`src/rtl/gf_horner_eval.sv`:
```
// gf_horner_eval: evaluates p(x) = c_t*x^t + ... + c_0 over GF(2^M) at alpha
// with Horner's rule. acc = c_t; then repeatedly acc = acc*alpha ^ c_k, with the
// multiply done by an external field multiplier (mul_a * mul_b -> mul_c).
//
// Ports:
//   clk, rst        clock, synchronous active-high reset
//   start           begin an evaluation (sampled only when idle)
//   alpha, degree   evaluation point and t, latched on accepted start
//   coef_valid/in   coefficient stream, highest degree first
//   coef_ready      coefficient accepted this cycle when coef_valid is high
//   mul_a, mul_b    multiplier operands (accumulator, latched alpha)
//   mul_c           multiplier product, sampled on the last MUL cycle
//   result, done    p(alpha) and its one-cycle valid pulse
//   busy            evaluation in progress
module gf_horner_eval #(
  parameter int unsigned M       = 16,
  parameter int unsigned DEG_W   = 8,
  parameter int unsigned MUL_LAT = 1
) (
  input  logic             clk,
  input  logic             rst,
  input  logic             start,
  input  logic [M-1:0]     alpha,
  input  logic [DEG_W-1:0] degree,
  input  logic             coef_valid,
  input  logic [M-1:0]     coef_in,
  output logic             coef_ready,
  output logic [M-1:0]     mul_a,
  output logic [M-1:0]     mul_b,
  input  logic [M-1:0]     mul_c,
  output logic [M-1:0]     result,
  output logic             done,
  output logic             busy
);

  localparam int unsigned WAIT_W = (MUL_LAT > 1) ? $clog2(MUL_LAT) : 1;
  localparam logic [WAIT_W-1:0] WAIT_LAST = WAIT_W'(MUL_LAT - 1);

  typedef enum logic [2:0] {
    S_IDLE = 3'd0,
    S_LOAD = 3'd1,
    S_MUL  = 3'd2,
    S_ADD  = 3'd3,
    S_DONE = 3'd4
  } state_e;

  state_e            state_q, state_d;
  logic [M-1:0]      acc_q, acc_d;
  logic [M-1:0]      prod_q, prod_d;
  logic [M-1:0]      alpha_q, alpha_d;
  logic [DEG_W-1:0]  cnt_q, cnt_d;
  logic [WAIT_W-1:0] wait_q, wait_d;
  logic [M-1:0]      result_q, result_d;
  logic [M-1:0]      mul_a_q, mul_a_d;
  logic [M-1:0]      mul_b_q, mul_b_d;
  logic              coef_ready_q, coef_ready_d;
  logic              done_q, done_d;
  logic              busy_q, busy_d;
  logic              hs_c;

  // coef_ready is registered, so a handshake is decided on the current flop value
  assign hs_c = coef_valid & coef_ready_q;

  // Next-state and registered-output logic
  always_comb begin
    state_d      = state_q;
    acc_d        = acc_q;
    prod_d       = prod_q;
    alpha_d      = alpha_q;
    cnt_d        = cnt_q;
    wait_d       = wait_q;
    result_d     = result_q;
    mul_a_d      = mul_a_q;
    mul_b_d      = mul_b_q;
    done_d       = 1'b0;

    unique case (state_q)
      S_IDLE: begin
        if (start) begin
          alpha_d = alpha;
          cnt_d   = degree;
          state_d = S_LOAD;
        end
      end

      S_LOAD: begin
        if (hs_c) begin
          acc_d  = coef_in;
          wait_d = '0;
          if (cnt_q == '0) begin
            state_d = S_DONE;
          end else begin
            state_d = S_MUL;
          end
        end
      end

      S_MUL: begin
        // Operands are held for MUL_LAT cycles; product taken on the last one
        if (wait_q == WAIT_LAST) begin
          prod_d  = mul_c;
          state_d = S_ADD;
        end else begin
          wait_d = wait_q + WAIT_W'(1);
        end
      end

      S_ADD: begin
        if (hs_c) begin
          acc_d  = prod_q ^ coef_in;
          cnt_d  = cnt_q - DEG_W'(1);
          wait_d = '0;
          if (cnt_q == DEG_W'(1)) begin
            state_d = S_DONE;
          end else begin
            state_d = S_MUL;
          end
        end
      end

      S_DONE: begin
        result_d = acc_q;
        done_d   = 1'b1;
        state_d  = S_IDLE;
      end

      default: begin
        state_d = S_IDLE;
      end
    endcase

    // Operands are loaded only when entering MUL, so they stay stable inside it
    // and keep their last values everywhere else.
    if ((state_d == S_MUL) && (state_q != S_MUL)) begin
      mul_a_d = acc_d;
      mul_b_d = alpha_d;
    end

    coef_ready_d = (state_d == S_LOAD) || (state_d == S_ADD);
    busy_d       = (state_d != S_IDLE);
  end

  // State and datapath registers
  always_ff @(posedge clk) begin
    if (rst) begin
      state_q      <= S_IDLE;
      acc_q        <= '0;
      prod_q       <= '0;
      alpha_q      <= '0;
      cnt_q        <= '0;
      wait_q       <= '0;
      result_q     <= '0;
      mul_a_q      <= '0;
      mul_b_q      <= '0;
      coef_ready_q <= 1'b0;
      done_q       <= 1'b0;
      busy_q       <= 1'b0;
    end else begin
      state_q      <= state_d;
      acc_q        <= acc_d;
      prod_q       <= prod_d;
      alpha_q      <= alpha_d;
      cnt_q        <= cnt_d;
      wait_q       <= wait_d;
      result_q     <= result_d;
      mul_a_q      <= mul_a_d;
      mul_b_q      <= mul_b_d;
      coef_ready_q <= coef_ready_d;
      done_q       <= done_d;
      busy_q       <= busy_d;
    end
  end

  assign coef_ready = coef_ready_q;
  assign mul_a      = mul_a_q;
  assign mul_b      = mul_b_q;
  assign result     = result_q;
  assign done       = done_q;
  assign busy       = busy_q;

endmodule
```
`config.mk`:
```
export PLATFORM = asap7
export DESIGN_NAME = gf_horner_eval
export DESIGN_NICKNAME = d
export VERILOG_FILES = /design/src/rtl/gf_horner_eval.sv
export SDC_FILE = /design/constraint.sdc
export NUM_CORES = 1
export LEC_CHECK = 0
export BUFFER_PORTS_ARGS = -buffer_cell BUFx2_ASAP7_75t_R
export CORE_UTILIZATION = 41
export CORNER = BC
export DETAILED_ROUTE_END_ITERATION = 7
export GPL_ROUTABILITY_DRIVEN = 0
export GPL_TIMING_DRIVEN = 0
export SYNTH_ARGS = -nofsm -noshare
export SYNTH_HDL_FRONTEND = slang
export SYNTH_SLANG_ARGS = --single-unit
```
`constraint.sdc`:
```
# times in ps, capacitances in fF
create_clock -name clk -period 270 [get_ports clk]
set_clock_uncertainty 20 [all_clocks]
set_input_delay 81 -clock clk [delete_from_list [all_inputs] [get_ports clk]]
set_output_delay 81 -clock clk [all_outputs]
set_load 2 [all_outputs]
```
==> flow_metrics.py, run 1 <==
metrics = {
    "finish": {
        "area_growth_pct": 17.78,
        "nets": 714,
        "num_antenna_cells": 0,
        "layout-drive-gt1-share": 0.4674,
        "fin_cells": 757,
        "fin_area_um2": 86.44,
        "nFillCells": 959,
    },
    "logic_synthesis": {
        "synth_area_um2": 73.40,
        "syn_inst": 534,
        "synthesis.nets": 594,
        "synthTopCellsByArea": "DFFHQNx1 43%, OA211x2 5.4%, OA21x2 4.7%",
        "ys_seq_area_frac": 0.4331,
        "synth_top_cell_area_share": 0.4331,
        "synth.distinct_cells": 35,
        "yosys_warnings": 1,
        "yosys.area.top_type": "DFFHQNx1",
        "ys_seq_elements": 109,
        "synth.avg_cell_area_um2": 0.1374,
    },
    "critical_path": {
        "arrival_ps": 134,
        "crit_required_ps": 169,
        "cp-start-kind": "register",
        "path_class": "reg -> out",
        "cp_max_fo": 10,
        "worst_setup_path_end_kind": "primary output",
    },
    "clock_tree": {
        "clock_latency_ps": 51,
        "cts-resized-gates": 0,
        "cts_buffers": 9,
        "cts_hold_buf": 0,
        "clkSinkCount": 109,
        "cts-root-to-sink-buffers": 2,
        "post-cts-setup-buffers": 0,
        "cts_max_level": 3,
        "cts_tree": "built",
        "clkSlewWorstSetupHoldPaths_ps": 23,
        "root_buffer": "BUFx4",
    },
    "sta": {
        "rsz0062_at_grt": "false",
        "finalSetupTns_ps": 0,
        "finalHoldViolCount": 0,
        "min_period_ps": 235.3,
        "final-max-slew-violation-count": 0,
        "hold_ws_ps": 27.20,
        "layout_setup_ws_ps": 34.74,
        "tightest_slew_ps": 51.95,
        "setup_viol": 0,
        "period_share": 0.8713,
        "fmaxAchievable_ghz": 4.251,
        "max-slew-margin-rel": 0.8376,
    },
    "floorplan": {
        "core-area_um2": 176.5,
        "io_pins": 111,
        "dieArea_um2": 236.5,
        "initial_core_util": 0.4159,
        "chipHeight_um": 15.38,
        "row_count": 49,
        "die_w_um": 15.38,
    },
    "drt": {
        "wl_per_cell_um": 2.055,
        "drtIter0Drc": 82,
        "wl_um": 1556,
        "drtAntennaViolNets": 0,
        "first_pass_iters": 3,
        "dr_total_vias": 5091,
        "drc": 0,
        "routed_via_density": 6.725,
    },
    "placement": {
        "io_buffer_count": 109,
        "dp_slack_ps": 7.120,
        "dp_hpwl_um": 1216,
        "placed_cells": 741,
        "dpl_cell_area_um2": 84.20,
    },
    "min_path": {
        "hold_path.class": "reg -> reg",
    },
    "global_route": {
        "overflow": 0,
        "grt_max_degree": 18,
        "grtUsageTotal": 0.08288,
        "grt_pass1_wl_um": 2444,
        "grt_pass1_vias": 4940,
    },
    "power_and_ir_drop": {
        "cellPowerDensity_nw_per_um2": 16280,
        "leakage_nw": 53.57,
        "peakVddDrop_uv": 4865,
    },
    "job": {
        "cap_viol_max_count": 0,
    },
    "outcome": {
        "outcome": "finished, final reports clean",
    },
}
[metal layers]
layer | wire, um | up-vias | global-route usage
M1 | - | 2041 | -
M2 | 646 | 2725 | 0.1922
M3 | 717 | 253 | 0.1579
M4 | 124 | 72 | 0.02505
M5 | 68 | 0 | 0.03029
M6 | 0 | 0 | 0
M7 | 0 | - | 0
[cell type report]
type | count | area (um2) | share of cell area
flip-flops and latches | 109 | 31.78 | 0.3677
repair buffers | 109 | 7.946 | 0.09192
well taps | 98 | 2.858 | 0.03306
clock buffers | 13 | 1.779 | 0.02058
plain buffers | 45 | 3.558 | 0.04115
inverters | 60 | 2.668 | 0.03087
clock inverters | 3 | 0.4666 | 0.005397
multi-input cells | 320 | 35.39 | 0.4093
[worst max-delay path: stages, from the launching register on]
cell and delay, ps:
DFFHQNx1 43, INVx2 19, BUFx2 20
[cell usage in the layout, fill, tap and decap left out, types with 3 or more instances in the layout]
| master | count |
|---|---|
| AND3x1 | 5 |
| OR4x1 | 18 |
| INVx2 | 3 |
| BUFx2 | 144 |
| AND4x1 | 7 |
| OAI22x1 | 22 |
| OA31x2 | 4 |
| AO22x1 | 3 |
| AO21x1 | 17 |
| BUFx3 | 8 |
| BUFx4f | 3 |
| OA211x2 | 34 |
| AO31x2 | 3 |
| XNOR2x2 | 16 |
| OAI21x1 | 16 |
| NAND2x1 | 33 |
| AND2x2 | 21 |
| OR2x2 | 18 |
| OA21x2 | 34 |
| AO32x1 | 3 |
| INVx1 | 57 |
| BUFx4 | 9 |
| NOR2x1 | 35 |
| AOI21x1 | 19 |
| DFFHQNx1 | 109 |
[cell families (layout without fill, tap and decap cells)]
group	count (synthesis)	in the layout	synth area share
simple gates	144	144	0.1812
flops	109	109	0.4331
buf+inv	105	230	0.08482
compound gates	159	159	0.2636
xor+xnor	17	17	0.03735
[synth_stat cells, drive strengths merged]
cell	n
OA21	34
AOI21	19
OA211	34
OR3	3
AOI221	2
AO32	3
AOI211	1
OR4	18
AND3	5
OAI21	16
OR2	18
AND5	2
NOR2	36
XNOR2	17
AO21	17
AO31	3
OAI22	22
INV	60
NAND2	33
AO211	1
AND4	8
OA31	4
AO22	3
DFFHQN	109
BUF	45
AND2	21
[sequential cells by signal, summed over array words and instances (netlist names)]
| signal | count |
|---|---|
| acc_q | 16 |
| alpha_q | 16 |
| busy | 1 |
| cnt_q | 8 |
| coef_ready | 1 |
| done | 1 |
| mul_a | 16 |
| mul_b | 16 |
| prod_q | 16 |
| result | 16 |
| state_q | 2 |
[metrics by stage]
step | power (mW) | util
after floorplan | 0.9773 | -
after global placement | 1.048 | 0.4772
after detailed placement | 1.051 | 0.4772
after CTS | 1.416 | 0.4899
final | 1.408 | 0.4899
after global routing | 1.453 | 0.4899
[final timing paths]
kind	slack [ps]	to	cells past startpoint	start
setup / recovery	35	coef_ready	2	coef_ready
hold / removal	27	acc_q[14]	2	acc_q[14]
setup reg to reg	45	mul_a[9]	5	cnt_q[4]
hold reg to reg	27	acc_q[14]	2	acc_q[14]
[report_power, final]
group,total [mW],switching [mW],internal (mW)
combinational,0.314,0.165,0.148
clock,0.383,0.208,0.175
sequential,0.711,0.0332,0.677
total,1.41,0.406,1.00
(Power assumes the default switching activity.)
==> run 2: changes to the inputs <==
Settings changed: ABC_AREA set to 0, CELL_PAD_IN_SITES_DETAIL_PLACEMENT set to 0, CELL_PAD_IN_SITES_GLOBAL_PLACEMENT set to 1, PLACE_DENSITY_LB_ADDON set to 0.1.
==> run 2 against run 1 <==
  * Sequential power barely moved
  * Power fell by 4.2%
  * Largest power group unchanged
  * Highest routed layer unchanged
  * Largest cell class unchanged
  * Die area did not move
  * Critical path depth did not move
  * Routed wire length rose by 0.39%
  * First-iteration DRC count fell by 1.2%
==> flow_metrics.py, run 2 (synthesis gave the netlist of run 1 again) <==
metrics = {
    "outcome": {
        "outcome": "finished, final reports clean",
    },
    "global_route": {
        "grt_pass1_vias": 4889,
        "grt_max_degree": 17,
        "grtUsageTotal": 0.08300,
        "grt_pass1_wl_um": 2423,
        "overflow": 0,
    },
    "drt": {
        "routed_via_density": 6.669,
        "dr_wl_m4_um": 126,
        "wl_um": 1562,
        "drtAntennaViolNets": 0,
        "drt-m2-wl_um": 682,
        "drc": 0,
        "dr.max_layer_used": "M5",
        "route.m3.wl_um": 676,
        "wl_per_cell_um": 2.066,
        "dr_total_vias": 5042,
        "drtIter0Drc": 81,
        "first_pass_iters": 3,
    },
    "sta": {
        "layout_setup_ws_ps": 36.27,
        "tightest_slew_ps": 53.65,
        "setup_viol": 0,
        "hold_ws_ps": 27.42,
        "rsz0062_at_grt": "false",
        "period_share": 0.8657,
        "finalSetupTns_ps": 0,
        "finalHoldViolCount": 0,
        "max-slew-margin-rel": 0.8324,
        "fmaxAchievable_ghz": 4.278,
        "min_period_ps": 233.7,
        "final-max-slew-violation-count": 0,
    },
    "critical_path": {
        "cp-start-kind": "register",
        "critPathMaxStageDelay_ps": 43,
        "crit_chain": "INVx2 > BUFx2",
        "worstRegToRegCells": 5,
        "cpMaxStageDelayCell": "DFFHQNx1",
        "path_buf_inv": 2,
        "crit_required_ps": 169,
        "path_class": "reg -> out",
        "path_depth": 2,
        "crit_family": "flip-flops",
        "worst_setup_path_end_kind": "primary output",
        "cp_max_fo": 10,
        "arrival_ps": 133,
        "rrSetupSlack_ps": 47,
    },
    "finish": {
        "final_cell_mix": "145 x BUFx2, 109 x DFFHQNx1, 57 x INVx1",
        "nFillCells": 945,
        "nets": 714,
        "fin_cells": 756,
        "final_common_cell": "BUFx2",
        "final_core_util": 0.4859,
        "num_antenna_cells": 0,
        "fin_area_um2": 85.75,
        "area_growth_pct": 16.83,
        "layout-drive-gt1-share": 0.4666,
    },
    "min_path": {
        "hold_path.class": "reg -> reg",
        "hold_depth": 2,
    },
    "placement": {
        "dpl_cell_area_um2": 84.20,
        "dp_hpwl_um": 1206,
        "placed_cells": 741,
        "dp_slack_ps": 6.741,
        "io_buffer_count": 109,
    },
    "clock_tree": {
        "cts_hold_buf": 0,
        "cts-resized-gates": 0,
        "cts_buffers": 9,
        "cts-root-to-sink-buffers": 2,
        "cts_tree": "built",
        "post-cts-setup-buffers": 0,
        "cts_max_level": 3,
        "clkSinkCount": 109,
        "clkSlewWorstSetupHoldPaths_ps": 22,
        "root_buffer": "BUFx4",
        "clock_latency_ps": 50,
    },
    "floorplan": {
        "row_count": 49,
        "die_w_um": 15.38,
        "io_pins": 111,
        "initial_core_util": 0.4159,
        "chipHeight_um": 15.38,
        "core-area_um2": 176.5,
        "dieArea_um2": 236.5,
    },
    "job": {
        "cap_viol_max_count": 0,
    },
    "power_and_ir_drop": {
        "cellPowerDensity_nw_per_um2": 15730,
        "finalPower_mw": 1.349,
        "leakage_nw": 53.06,
        "peakVddDrop_uv": 3456,
    },
}
run 2: changes by cell type in the layout (fill, tap and decap cells not counted), sizes merged:
cell	before	now
BUF	167	166
CKINVDC	1	0
INV	62	63
run 2: area by class of cell:
type	instances	area (um2)	area share
plain buffers	45	3.558	0.04149
multi-input cells	320	35.39	0.4127
clock buffers	12	1.298	0.01513
inverters	60	2.668	0.03112
clock inverters	3	0.2479	0.002891
repair buffers	109	7.946	0.09267
flip-flops and latches	109	31.78	0.3707
well taps	98	2.858	0.03333
run 2: report_power, final:
| part | leakage (nW) | internal, mW | switching [mW] |
|---|---|---|---|
| Clock | 1.18 | 0.122 | 0.202 |
| Sequential | 17.8 | 0.677 | 0.0338 |
| Combinational | 34.1 | 0.148 | 0.165 |
run 2: final timing paths:
kind,from,to
worst max-delay path,coef_ready,coef_ready
worst min-delay path,acc_q[11],acc_q[11]
worst max register to register,cnt_q[4],mul_b[7]
worst min register to register,acc_q[11],acc_q[11]
run 2: tightest hold or removal path, delay by kind of cell, from the launching register on:
family,cells,cell delay [ps]
DFF,1,41
AOI/OAI and AO/OA,2,20
run 2: routing by layer:
metal  vias up  track usage
M4          70      0.02334
M7           -            0
M2        2679       0.2031
M6           0            0
M3         252       0.1491
M5           0      0.03224
M1        2041            -
